$ cat src/rtl/shift_sequence_counter.sv
// Shift-sequence counter: emits a bounded train of shift enables for a serial
// datapath, with start/done handshake, hold, abort and auto-reload.
module shift_sequence_counter #(
  parameter int CNT_WIDTH = 5
) (
  input  logic                 clk,
  input  logic                 rst,
  input  logic                 start,
  input  logic [CNT_WIDTH-1:0] length,
  input  logic                 auto_reload,
  input  logic                 hold,
  input  logic                 abort,
  output logic                 shift_en,
  output logic [CNT_WIDTH-1:0] count,
  output logic                 busy,
  output logic                 done,
  output logic                 overflow
);

  typedef enum logic [1:0] {
    ST_IDLE = 2'd0,
    ST_RUN  = 2'd1,
    ST_DONE = 2'd2
  } state_t;

  localparam logic [CNT_WIDTH-1:0] CNT_ONE  = CNT_WIDTH'(1);
  localparam logic [CNT_WIDTH-1:0] CNT_ZERO = '0;

  state_t               state_reg, state_next;
  logic [CNT_WIDTH-1:0] count_reg, count_next;
  logic [CNT_WIDTH-1:0] len_reg, len_next;
  logic                 done_reg, done_next;
  logic                 overflow_reg, overflow_next;
  logic                 load;
  logic                 shift_step;
  logic                 last_step;

  // A shift happens only in RUN when neither paused nor aborted this cycle.
  assign shift_step = (state_reg == ST_RUN) && !hold && !abort;
  // len_reg is never zero in RUN, so len_reg-1 cannot underflow here.
  assign last_step  = shift_step && (count_reg == (len_reg - CNT_ONE));

  // New sequence request: a start from IDLE/DONE, or a reload out of DONE.
  always_comb begin
    load = 1'b0;
    if (!abort) begin
      case (state_reg)
        ST_IDLE: load = start;
        ST_DONE: load = auto_reload || start;
        default: load = 1'b0;
      endcase
    end
  end

  always_comb begin
    state_next    = state_reg;
    count_next    = count_reg;
    len_next      = len_reg;
    overflow_next = overflow_reg;
    if (abort) begin
      state_next    = ST_IDLE;
      count_next    = CNT_ZERO;
      overflow_next = 1'b0;
    end else if (load) begin
      len_next   = length;
      count_next = CNT_ZERO;
      // A zero-length sequence completes immediately with no shifts.
      if (length == CNT_ZERO) begin
        state_next    = ST_DONE;
        overflow_next = 1'b1;
      end else begin
        state_next    = ST_RUN;
        overflow_next = 1'b0;
      end
    end else begin
      case (state_reg)
        ST_RUN: begin
          if (shift_step) begin
            count_next = count_reg + CNT_ONE;
            if (last_step) begin
              state_next    = ST_DONE;
              overflow_next = 1'b1;
            end
          end
        end
        ST_DONE: state_next = ST_IDLE;
        default: state_next = state_reg;
      endcase
    end
    done_next = (state_next == ST_DONE);
  end

  always_ff @(posedge clk) begin
    if (rst) begin
      state_reg    <= ST_IDLE;
      count_reg    <= CNT_ZERO;
      len_reg      <= CNT_ZERO;
      done_reg     <= 1'b0;
      overflow_reg <= 1'b0;
    end else begin
      state_reg    <= state_next;
      count_reg    <= count_next;
      len_reg      <= len_next;
      done_reg     <= done_next;
      overflow_reg <= overflow_next;
    end
  end

  assign shift_en = shift_step;
  assign busy     = (state_reg == ST_RUN);
  assign count    = count_reg;
  assign done     = done_reg;
  assign overflow = overflow_reg;

endmodule

$ cat config.mk
export PLATFORM = ihp-sg13g2
export DESIGN_NAME = shift_sequence_counter
export DESIGN_NICKNAME = d
export VERILOG_FILES = /design/src/rtl/shift_sequence_counter.sv
export SDC_FILE = /design/constraint.sdc
export NUM_CORES = 1
export LEC_CHECK = 0
export BUFFER_PORTS_ARGS = -buffer_cell sg13g2_buf_4
export CAP_MARGIN = 10
export CORE_AREA = 24 24 87 90
export DETAILED_ROUTE_END_ITERATION = 8
export DIE_AREA = 0 0 111 114
export GPL_TIMING_DRIVEN = 1
export SYNTH_ARGS = -nofsm -noshare
export SYNTH_HDL_FRONTEND = slang
export SYNTH_SLANG_ARGS = --single-unit
export TNS_END_PERCENT = 30
$ cat constraint.sdc
create_clock -name clk -period 1.25 [get_ports clk]
set_input_delay 0.125 -clock clk [delete_from_list [all_inputs] [get_ports clk]]
set_output_delay 0.125 -clock clk [all_outputs]
set_load 0.01 [all_outputs]
### Yosys cells after proc, flatten, opt, wreduce, memory -nomap -nowiden

Index checks and enable logic that the tools add are counted.

* register bits: 14
* bits in latches: 0
* RAM bits: 0
* ROM bits: 0
* input bits: 11
* output and inout bits: 9
* word-level logic and storage cells: 41
* memories: 0

* add/subtract/negate cells: 2
* $mul: 0
* div/mod/pow operators: 0
* $lt $le $gt $ge: 0
* eq/ne operators: 4
* shift-type cells: 0
* multiplexer cells: 13
* bitwise logic cells: 1
* reductions and logical operators: 16

Operator list (number)
* 2-bit two-way mux: 5
* 1-bit two-way mux: 6
* 2-bit nonzero test: 3
* 5-bit by 1-bit adder with 5-bit output (second input constant): 1
* 5-bit equality test: 1
* 5-bit logical NOT: 1
* 5-bit by 1-bit subtractor with 5-bit output (second input constant): 1
* 2-bit equality test (second input constant): 2
* 2-bit one-hot mux with 2 select lines: 1
* 2-bit AND reduction: 2
* 1-bit logical AND: 3
* 3-bit AND reduction: 1
* 3-bit OR reduction: 1
* 2-bit by 1-bit equality test with 1-bit output (second input constant): 1
* 1-bit logical NOT: 2
* 2-bit logical NOT: 1
* 1-bit one-hot mux with 2 select lines: 1
* 2-bit OR reduction: 1
* 1-bit logical OR: 1
* 1-bit inverter: 1

### Depth between registers and ports, before layout

Gate-level depths: netlist of run 1.

* word-level depth: 10
* depth in mapped cells: 5
* gate-level depth less buffers: 5

### Worst setup path before layout of run 1

No wires, ideal clock.

* path type: reg-to-reg
* start point: register state_reg[0]
* end point: register count_reg[4], in the netlist count[4]
* library setup time: 123 ps
* arrival: 807 ps
* data required time: 1127 ps
* setup slack: 320 ps
* cell stages (with the launch flop): 6
* period minus slack after synthesis: 930 ps
* cell sequence: dfrbpq_1 nand2b_2 nor3_2 nand4_1 xor2_1 nor2_1

* cells in the longest elaborated chain, start to end: 4
* elaborated cells on any way between the ends: 9
* classes of those cells: 2 x eq/ne; 2 x mux; 5 x reduce/logical

RTL lines
* from (decl): RTL line 29 `state_t state_reg, state_next;`
* from (signal assigned): RTL line 101 `state_reg <= state_next;`
* 2-bit by 1-bit equality test with 1-bit output: RTL line 39 `assign shift_step = (state_reg == ST_RUN) && !hold && !abort;`
* 1-bit logical AND (2 in a row): RTL line 39
* named net shift_en: RTL line 13 `output logic shift_en,`
* 2-bit AND reduction (no line)
* to (signal assigned): RTL line 102 `count_reg <= count_next;`
* to (decl): RTL line 30 `logic [CNT_WIDTH-1:0] count_reg, count_next;`

The timed path passes the listed nets, and every way through them passes these cells.
A chain may end at the register's enable or synchronous reset.

### Worst setup path after layout of run 1

* start point: register state_reg[0]
* end point: register count_reg[4], in the netlist count[4]

* cells in the longest elaborated chain, start to end: 4
* elaborated cells on any way between the ends: 9
* classes of those cells: 2 x eq/ne; 2 x mux; 5 x reduce/logical

RTL lines
* 2-bit equality test, or another cell as far along: RTL line 47 `case (state_reg)`
* 1-bit one-hot mux with 2 select lines / 1-bit logical AND (equally long branches): RTL line 47, 39
* 1-bit two-way mux / 1-bit logical AND (equally long branches): RTL line 46, 39
* 3-bit OR reduction (no line) / 2-bit AND reduction (equally long branches)

Parallel ways exist; a longest one is shown, timed or not.

==> reports/qor.yml, run 1 <==
timing:
  max_freq_ghz: 0.937
  timing.setup.tns_ns: 0
  setup_viol: 0
  tightestPinTransition_ns: 0.292
  finalHoldViolCount: 0
  min_period_over_period: 0.854
  period_minus_slack_ns: 1.07
  timing.final.max_slew_violations: 0
  post-route-worst-setup-slack_ns: 0.182
  grt_setup_unrepaired: "no"
  timing.clock.skew_ns: 0.000205
  timing.max_slew.rel_slack: 0.884
  number_of_max_fanout_violations_in_the_final_report: 0
power:
  comb_power_share: 0.098
  power_switching_share: 0.145
  power.static_leakage_nw: 135
  switchingPower_mw: 0.121
  p_clk_frac: 0.156
  power_density_nw_per_um2: 461
  total_power_mw: 0.830
  power.sequential.fraction: 0.747
  cell_internal_pwr_mw: 0.709
  peakVddDrop_uv: 3070
route:
  avgRoutedWirePerCell_um: 21.2
  detail_route.vias_per_cell: 5.27
  drtIter0Drc: 22
  number_of_design_rule_violations_left_after_detail_routing: 0
  drt-total-wl_um: 2440
  detailroute.via_count: 606
  drt.antenna.violating_nets: 0
  dr.pass1.iters: 4
yosys:
  synth_mux_area_frac: 0.0650
  yosys.cell_types.count: 26
  postSynthCellCount: 79
  post_synthesis_share_of_cell_area_spent_on_xor_and_xnor_gates: 0.0936
  synth-seq-area-share: 0.492
  synthesis.area_per_instance_um2: 17.7
  yosysWarnings: 1
  yosys_register_bits: 14
  post_synth_instance_area_um2: 1400
  synth_comb_area_leader: "simple AND/OR/NAND/NOR gates"
  synth_simple_gate_area_frac: 0.259
  synth_compound_gate_area_share: 0.0819
cells_and_area:
  final_design_area_no_fill_um2: 1800
  diodes: 0
  drive_above_1_share: 0.235
  design.final.nets: 128
  area_delta_synth_final_pct: 29.0
placed_design:
  hpwl_after_dpl_um: 2040
  placement.setup.worst_slack_ns: 0.224
  finalWeightedCongestion: 0.488
  placement.cell_area_um2: 1770
  port_buffer_count: 19
min_path:
  hold_path_class: "input pin to flip-flop"
die:
  die_w_um: 111
  dieArea_um2: 12700
  placement_rows: 16
  start_util: 0.367
  ioPinCount: 20
  core_um2: 3800
  well_tap_count: 0
  die-height_um: 114
grt:
  largest_net_degree_at_the_start_of_global_routing: 9
  global_route.overflow_total: 0
  track_usage: 0.0303
  number_of_global_route_vias_before_repair: 635
  antenna_found_initial: 0
  grt_first_pass_wirelength_um: 4060
clock_tree:
  cts_tree: "built"
  numClockSinks: 14
  clk-insertion-delay-late_ns: 0.17
  cts_repair_resize_count: 0
  cts_max_level: 1
  inserted_clock_buffers: 3
  max-clock-path-buffers: 2
  postCtsSetupRepairBufs: 0
  holdBufCountCts: 0
  clkTransAtPathRegs_ns: 0.07
  cts.root.buffer_cell: "sg13g2_buf_2"
worst_setup_path:
  critical_path.startpoint_type: "flip-flop"
  cp_slowest_cell: "sg13g2_dfrbpq_1"
  critPathCaptureType: "flip-flop"
  critical_path_required_time_ns: 1.30
  path_max_fanout: 7
  crit_path_cell_trace: "nand2b_2 -> nor3_2 -> nand4_1 -> xor2_1 -> nor2_1"
  slowest_delay_ns: 0.26
  worst_ep_arrival_time_ns: 1.12
  crit_type: "flip-flop to flip-flop"
job:
  maxCapViolations: 0
outcome:
  run_status: "complete, no violations"
[path summary, 6_finish.rpt]
| kind | start | to | slack [ns] | depth (start not counted) |
|---|---|---|---|---|
| min reg2reg | overflow | overflow | 0.35 | 2 |
| min | rst | len_reg[0] | 0.10 | 2 |
| max reg2reg | state_reg[0] | count[4] | 0.18 | 5 |
| max | state_reg[0] | count[4] | 0.18 | 5 |
[cells in the mapped netlist]
| library cell | instances | area share |
|---|---|---|
| sg13g2_inv_1 | 1 | 0.0039 |
| sg13g2_xor2_1 | 5 | 0.052 |
| sg13g2_a22oi_1 | 2 | 0.016 |
| sg13g2_tiehi | 1 | 0.0052 |
| sg13g2_nor2_1 | 9 | 0.047 |
| sg13g2_xnor2_1 | 4 | 0.042 |
| sg13g2_nand3b_1 | 1 | 0.0091 |
| sg13g2_nor4_1 | 1 | 0.0078 |
| sg13g2_mux2_1 | 5 | 0.065 |
| sg13g2_nor2b_1 | 12 | 0.078 |
| sg13g2_nand2b_1 | 1 | 0.0065 |
| sg13g2_and4_1 | 1 | 0.010 |
| sg13g2_nand2_1 | 3 | 0.016 |
| sg13g2_or2_1 | 1 | 0.0065 |
| sg13g2_and2_1 | 2 | 0.013 |
| sg13g2_dfrbpq_1 | 14 | 0.49 |
| sg13g2_nand4_1 | 1 | 0.0078 |
| sg13g2_nand3_1 | 1 | 0.0065 |
| sg13g2_a21oi_2 | 1 | 0.010 |
| sg13g2_a21oi_1 | 6 | 0.039 |
| sg13g2_o21ai_1 | 1 | 0.0065 |
| sg13g2_or3_1 | 1 | 0.0091 |
| sg13g2_nor3_2 | 2 | 0.023 |
| sg13g2_nand2b_2 | 1 | 0.010 |
| sg13g2_or2_2 | 1 | 0.0078 |
| sg13g2_a221oi_1 | 1 | 0.010 |
[worst max-delay path: cells and delay by family, from the launching register on]
| kind | cells | cell delay (ns) |
|---|---|---|
| flip-flops | 1 | 0.26 |
| XOR/XNOR | 1 | 0.13 |
| AND/OR/NAND/NOR | 4 | 0.55 |
[placed cells by master, fill, tap and decap left out, types with 2 or more instances in the layout]
cell             instances
sg13g2_buf_4            19
sg13g2_xnor2_1           4
sg13g2_nor3_2            2
sg13g2_buf_2             3
sg13g2_tiehi            14
sg13g2_nor2b_1          12
sg13g2_mux2_1            5
sg13g2_nand2_1           3
sg13g2_a22oi_1           2
sg13g2_xor2_1            5
sg13g2_dfrbpq_1         14
sg13g2_and2_1            2
sg13g2_a21oi_1           6
sg13g2_nor2_1            9
[layer usage]
| layer | share of wire | track usage | vias to the layer above | wire length, µm |
|---|---|---|---|---|
| Metal5 | 0 | 0 | - | 0 |
| Metal2 | 0.52 | 0.0760 | 260 | 1270 |
| Metal4 | 0.019 | 0 | 0 | 46 |
| Metal1 | - | - | 339 | - |
| Metal3 | 0.46 | 0.0489 | 7 | 1130 |
[final cells by class]
cell class	count	area (µm²)
fill	220	2000
multi-input combinational	63	697
sequential	14	686
timing repair buffer	20	283
tie	14	102
clock buffer	3	27.2
inverter	1	5.44
[stage by stage]
stage | util | std cells | hold slack [ns]
2_1_floorplan | - | 92 | 0.178
3_3_place_gp | 0.466 | 112 | 0.287
3_5_place_dp | 0.466 | 112 | 0.288
4_1_cts | 0.473 | 115 | 0.0955
5_1_grt | 0.473 | 115 | 0.0810
6_report | 0.473 | 115 | 0.103
[power by group through the flow]
stage          logic [mW]  registers, mW  clock network, mW
6_report           0.0811          0.620              0.129
4_1_cts            0.0809          0.619              0.139
5_1_grt            0.0893          0.618              0.156
2_1_floorplan      0.0484          0.631                  0
3_3_place_gp       0.0797          0.632                  0
3_5_place_dp       0.0803          0.633                  0
[logic make-up after synthesis]
| logic type | after synthesis |
|---|---|
| other | 1 |
| XOR/XNOR | 9 |
| AO/OA/AOI/OAI | 11 |
| buffers and inverters | 1 |
| multiplexers | 5 |
| flip-flops | 14 |
| AND/OR/NAND/NOR | 38 |
(Power assumes the default switching activity.)
==> run 2: changes to the inputs <==
CELL_PAD_IN_SITES_DETAIL_PLACEMENT = 0   (was not set)
CELL_PAD_IN_SITES_GLOBAL_PLACEMENT = 2   (was not set)
CORE_AREA = 24 24 89 92   (was 24 24 87 90)
DIE_AREA = 0 0 113 116   (was 0 0 111 114)
PLACE_DENSITY_LB_ADDON = 0.1   (was not set)
SETUP_SLACK_MARGIN = 0.5   (was not set)
==> reports/qor.yml, run 2 (synthesis gave the netlist of run 1 again) <==
outcome:
  run_status: "complete, no violations"
worst_setup_path:
  crit_type: "flip-flop to flip-flop"
  critical_path_required_time_ns: 1.33  # +0.03 ns
  crit_path_cell_trace: "or3_1 -> xor2_1 -> a221oi_1 -> nand3b_1 -> and2_1"
  worstSetupStartpoint: "len_reg[0]"
  r2r_cells: 5  # unchanged
  critPathCaptureType: "flip-flop"
  critical_path_cell_count: 5  # unchanged
  cp_slowest_cell: "sg13g2_dfrbpq_2"
  critical-path-top-delay-family: "simple AND/OR/NAND/NOR gates"
  worst_r2r_startpoint: "len_reg[0]"
  worst_ep_arrival_time_ns: 1.13  # about the same
  path_max_fanout: 4  # -3
  worst_path_bufs_invs: 0  # unchanged
  slowest_delay_ns: 0.22  # -0.04 ns
  critical_path.startpoint_type: "flip-flop"
die:
  placement_rows: 17  # +1
  die_w_um: 113  # +1.8%
  die-height_um: 116  # +1.8%
  start_util: 0.335  # -0.0318
  ioPinCount: 20  # unchanged
  well_tap_count: 0  # unchanged
  dieArea_um2: 13100  # +3.6%
  core_um2: 4160  # +9.5%
route:
  detailroute.via_count: 642  # +5.9%
  drt-total-wl_um: 2840  # +17%
  drt.antenna.violating_nets: 0  # unchanged
  number_of_design_rule_violations_left_after_detail_routing: 0  # unchanged
  avgRoutedWirePerCell_um: 21.7  # +2.3%
  metal2_length_um: 1610  # +27%
  dr.pass1.iters: 4  # unchanged
  detail_route.vias_per_cell: 4.90  # -7.0%
  metal3RoutedLength_um: 1220  # +7.9%
  routed-wl-metal4_um: 12  # -74%
  drtIter0Drc: 29  # +32%
cells_and_area:
  area_delta_synth_final_pct: 41.4
  design.final.nets: 143  # +12%
  top_library_cells_by_usage_in_the_layout_fill_and_taps_aside: "18 x sg13g2_buf_4, 15 x sg13g2_buf_1, 14 x sg13g2_tiehi"
  layout.cells.most_common: "sg13g2_buf_4"
  diodes: 0  # unchanged
  drive_above_1_share: 0.275  # +0.0400
grt:
  number_of_global_route_vias_before_repair: 676  # +6.5%
  antenna_found_initial: 0  # unchanged
  largest_net_degree_at_the_start_of_global_routing: 9  # unchanged
  grt_first_pass_wirelength_um: 4490  # +10%
  global_route.overflow_total: 0  # unchanged
  track_usage: 0.0320  # +0.00164
power:
  power_switching_share: 0.162  # +0.0166
  peakVddDrop_uv: 9090  # +200%
  power.sequential.fraction: 0.712  # -0.035
  power_density_nw_per_um2: 441  # -4.4%
  p_clk_frac: 0.177  # +0.021
  switchingPower_mw: 0.141  # +17%
  comb_power_share: 0.111  # +0.013
  cell_internal_pwr_mw: 0.729  # +2.8%
  power.static_leakage_nw: 146  # +7.9%
min_path:
  min_path_cells: 2  # unchanged
  holdCritStartpoint: "rst"
  hold_path_class: "input pin to flip-flop"
timing:
  period_minus_slack_ns: 1.05  # -0.0149 ns
  post-route-worst-setup-slack_ns: 0.197  # +0.0149 ns
  timing.clock.skew_ns: 0.00720  # +0.00700 ns
  timing.setup.tns_ns: 0  # unchanged
  number_of_max_fanout_violations_in_the_final_report: 0  # unchanged
  tightestPinTransition_ns: 0.263  # -0.0285 ns
  grt_setup_unrepaired: "yes"
  max_freq_ghz: 0.950  # +1.4%
  min_period_over_period: 0.842  # -0.0119
  setup_viol: 0  # unchanged
  finalHoldViolCount: 0  # unchanged
  timing.final.max_slew_violations: 0  # unchanged
  timing.max_slew.rel_slack: 0.895  # +0.0114
clock_tree:
  cts_max_level: 1  # unchanged
  clkTransAtPathRegs_ns: 0.09  # +0.02 ns
  cts_tree: "built"
  inserted_clock_buffers: 3  # unchanged
  max-clock-path-buffers: 2  # unchanged
  cts.root.buffer_cell: "sg13g2_buf_2"
  numClockSinks: 14  # unchanged
  holdBufCountCts: 0  # unchanged
  clk-insertion-delay-late_ns: 0.18  # about the same
placed_design:
  port_buffer_count: 19  # unchanged
  finalWeightedCongestion: 0.493  # +1.1%
  placement.setup.worst_slack_ns: 0.186  # -0.0376 ns
  hpwl_after_dpl_um: 2150  # +5.6%
job:
  maxCapViolations: 0  # unchanged
==> run 2: cell types whose count changed in the layout (fill, tap and decap cells not counted), moves of 3 or more <==
cell             before  now
sg13g2_dfrbpq_1      14    8
sg13g2_dfrbpq_2       0    6
sg13g2_buf_1          1   15
sg13g2_buf_8          0    3
==> run 2: stage by stage <==
stage / util / hold slack, ns / instances / power (mW) / area, µm²
global route: 0.474 / 0.0613 / 131 / 0.906 / 1970
global placement: 0.428 / 0.291 / 112 / 0.716 / 1780
finish: 0.474 / 0.0868 / 131 / 0.870 / 1970
detailed placement: 0.428 / 0.294 / 112 / 0.717 / 1780
CTS: 0.461 / 0.0879 / 126 / 0.866 / 1920
floorplan: - / 0.178 / 92 / 0.681 / 1500
==> run 2: layout make-up <==
type	count	area, µm²
fillers	262	2190
multi-input cells	63	700
flip-flops and latches	14	697
repair buffers	35	434
tie cells	14	102
clock buffers	4	34.5
inverters	1	5.44
==> run 2: path summary, 6_finish.rpt <==
check                               endpoint  slack, ns
worst min-delay path              len_reg[0]       0.09
worst max register to register  state_reg[0]       0.20
worst min register to register      overflow       0.36
worst max-delay path            state_reg[0]       0.20
==> run 2: repair_timing <==
action / 4_1_cts / 5_1_grt
setup buffers: 10 / 5
pin swaps: 3 / 2
resized for setup: 2 / 3
setup endpoints to repair: 16 / 20
==> run 2: power by group through the flow <==
stage | Sequential [mW] | Clock, mW | Combinational (mW)
floorplan | 0.632 | 0 | 0.0485
global placement | 0.634 | 0 | 0.0813
detailed placement | 0.635 | 0 | 0.0818
CTS | 0.619 | 0.158 | 0.0893
global route | 0.618 | 0.181 | 0.106
finish | 0.619 | 0.154 | 0.0967
==> run 2: metal layers <==
metal,global-route usage,part of all wire,vias up
Metal1,-,-,371
Metal2,0.0795,0.57,269
Metal3,0.0510,0.43,2
Metal4,0,0.0042,0
Metal5,0,0,-
==> run 2: worst register-to-register path, stage delays in order (launching register included) <==
cell             delay [ns]
sg13g2_dfrbpq_2        0.22
sg13g2_or3_1           0.19
sg13g2_xor2_1          0.11
sg13g2_a221oi_1        0.17
sg13g2_nand3b_1        0.15
sg13g2_and2_1          0.10
==> run 3: changes to the inputs <==
CORE_AREA = 24 24 93 96   (was 24 24 89 92)
DIE_AREA = 0 0 117 120   (was 0 0 113 116)
clock period = 0.9 ns   (was 1.25 ns; I/O delays follow)
==> reports/qor.yml, run 3 (synthesis gave the netlist of run 1 again) <==
outcome:
  run_status: "finished with violations"
  failed_checks: "negative setup slack"
cells_and_area:
  drive_above_1_share: 0.354  # +0.0794
  top_library_cells_by_usage_in_the_layout_fill_and_taps_aside: "17 x sg13g2_buf_1, 16 x sg13g2_buf_4, 14 x sg13g2_tiehi"
  diodes: 0  # unchanged
  design.final.nets: 156  # +9.1%
  layout.cells.most_common: "sg13g2_buf_1"
  area_delta_synth_final_pct: 58.3
route:
  drt-total-wl_um: 2920  # +2.5%
  avgRoutedWirePerCell_um: 20.3  # -6.7%
  number_of_design_rule_violations_left_after_detail_routing: 0  # unchanged
  drtIter0Drc: 15  # -48%
  detailroute.via_count: 682  # +6.2%
  drt.antenna.violating_nets: 0  # unchanged
  dr.pass1.iters: 4  # unchanged
  detail_route.vias_per_cell: 4.74  # -3.4%
timing:
  tightestPinTransition_ns: 0.142  # -0.121 ns
  setup_viol: 7  # +7
  period_minus_slack_ns: 0.998  # -0.0550 ns
  finalHoldViolCount: 0  # unchanged
  grt_setup_unrepaired: "yes"
  timing.max_slew.rel_slack: 0.943  # +0.0484
  max_freq_ghz: 1.00  # +5.5%
  fin_hold_ws_ns: 0.0637  # -0.0231 ns
  timing.clock.skew_ns: 0.00494  # -0.00227 ns
  timing.setup.tns_ns: -0.416  # -0.416 ns
  number_of_max_fanout_violations_in_the_final_report: 0  # unchanged
  timing.final.max_slew_violations: 0  # unchanged
  post-route-worst-setup-slack_ns: -0.0978  # -0.295 ns
  min_period_over_period: 1.11  # +0.266
worst_setup_path:
  crit_path_cell_trace: "or3_1 -> xor2_1 -> a221oi_1 -> nand3b_1 -> buf_4 -> and2_1"
  critical_path_required_time_ns: 0.97  # -0.36 ns
  critPathCaptureType: "flip-flop"
  crit_type: "flip-flop to flip-flop"
  cp_slowest_cell: "sg13g2_dfrbpq_2"
  r2r_cells: 6  # +1
  path_max_fanout: 4  # unchanged
  critical_path.startpoint_type: "flip-flop"
  worst_ep_arrival_time_ns: 1.07  # -0.06 ns
  slowest_delay_ns: 0.20  # -0.02 ns
die:
  well_tap_count: 0  # unchanged
  core_um2: 4670  # +12%
  dieArea_um2: 14000  # +7.1%
  placement_rows: 18  # +1
  die_w_um: 117  # +3.5%
  die-height_um: 120  # +3.4%
  ioPinCount: 20  # unchanged
  start_util: 0.299  # -0.0363
clock_tree:
  cts_tree: "built"
  clk-insertion-delay-late_ns: 0.18  # about the same
  cts_max_level: 1  # unchanged
  clkTransAtPathRegs_ns: 0.08  # about the same
  holdBufCountCts: 0  # unchanged
  cts.root.buffer_cell: "sg13g2_buf_2"
  max-clock-path-buffers: 2  # unchanged
  inserted_clock_buffers: 3  # unchanged
  numClockSinks: 14  # unchanged
power:
  switchingPower_mw: 0.190  # +35%
  power.static_leakage_nw: 168  # +15%
  power.sequential.fraction: 0.708  # -0.004
  p_clk_frac: 0.171  # -0.006
  comb_power_share: 0.121  # +0.010
  cell_internal_pwr_mw: 1.02  # +40%
  power_density_nw_per_um2: 549  # +25%
  peakVddDrop_uv: 5160  # -43%
  power_switching_share: 0.157  # -0.00523
grt:
  track_usage: 0.0307  # -0.00129
  number_of_global_route_vias_before_repair: 746  # +10%
  grt_first_pass_wirelength_um: 4710  # +5.0%
  antenna_found_initial: 0  # unchanged
  global_route.overflow_total: 0  # unchanged
  largest_net_degree_at_the_start_of_global_routing: 9  # unchanged
placed_design:
  port_buffer_count: 19  # unchanged
  hpwl_after_dpl_um: 2350  # +9.0%
  finalWeightedCongestion: 0.478  # -3.2%
min_path:
  hold_path_class: "input pin to flip-flop"
  min_path_cells: 2  # unchanged
job:
  maxCapViolations: 0  # unchanged
## run 3: cell count changes in the layout (fill, tap and decap cells not counted), moves of 2 or more
cell	change
sg13g2_buf_8	+8
sg13g2_buf_2	+5
sg13g2_a21oi_1	-2
sg13g2_a21oi_2	+2
sg13g2_buf_1	+2
sg13g2_buf_4	-2
## run 3: repair_timing
| item | CTS | global route |
|---|---|---|
| resized for setup | 14 | 7 |
| setup buffers | 7 | 0 |
| pin swaps | 3 | 1 |
| hold endpoints to repair | 0 | 0 |
| cloned | 0 | 0 |
| endpoints found under the setup margin | 23 | 23 |
## run 3: worst paths after layout
check | startpoint | to | slack [ns]
max | len_reg[0] | state_reg[0] | -0.1
min reg2reg | overflow | overflow | 0.35
max reg2reg | len_reg[0] | state_reg[0] | -0.1
min | rst | len_reg[1] | 0.06
## run 3: power by group through the flow
| stage | Clock, mW | Combinational [mW] | Sequential [mW] |
|---|---|---|---|
| after global placement | 0 | 0.130 | 0.879 |
| final | 0.207 | 0.147 | 0.858 |
| after detailed placement | 0 | 0.131 | 0.879 |
| after floorplan | 0 | 0.0674 | 0.878 |
| after global routing | 0.241 | 0.162 | 0.855 |
| after CTS | 0.221 | 0.144 | 0.856 |
## run 3: layer usage
metal	GRT usage	wire length, µm
Metal2	0.0754	1590
Metal3	0.0505	1300
Metal4	0	26
Metal5	0	0
## run 3: stage by stage
stage	instances	worst slack, ns	utilization	area (µm²)	power (mW)
final	144	-0.0978	0.473	2210	1.21
after global routing	144	-0.160	0.473	2210	1.26
after CTS	144	-0.0945	0.468	2180	1.22
after detailed placement	133	-0.0799	0.422	1970	1.01
after global placement	133	-0.0603	0.422	1970	1.01
after floorplan	92	-0.00356	-	1500	0.946
## run 3: critical path, delay by kind of cell (launching register included)
kind,cells,cell delay (ns)
xor gates and xnor gates,1,0.11
AOI/OAI and AO/OA,1,0.13
DFF,1,0.20
buffers and inverters,1,0.10
and+or+nand+nor,3,0.36
## run 3: layout make-up
| class | count | area (µm²) |
|---|---|---|
| clock buffer | 4 | 34.5 |
| fill | 290 | 2460 |
| inverter | 1 | 5.44 |
| multi-input combinational | 63 | 715 |
| sequential | 14 | 699 |
| tie | 14 | 102 |
| timing repair buffer | 48 | 653 |
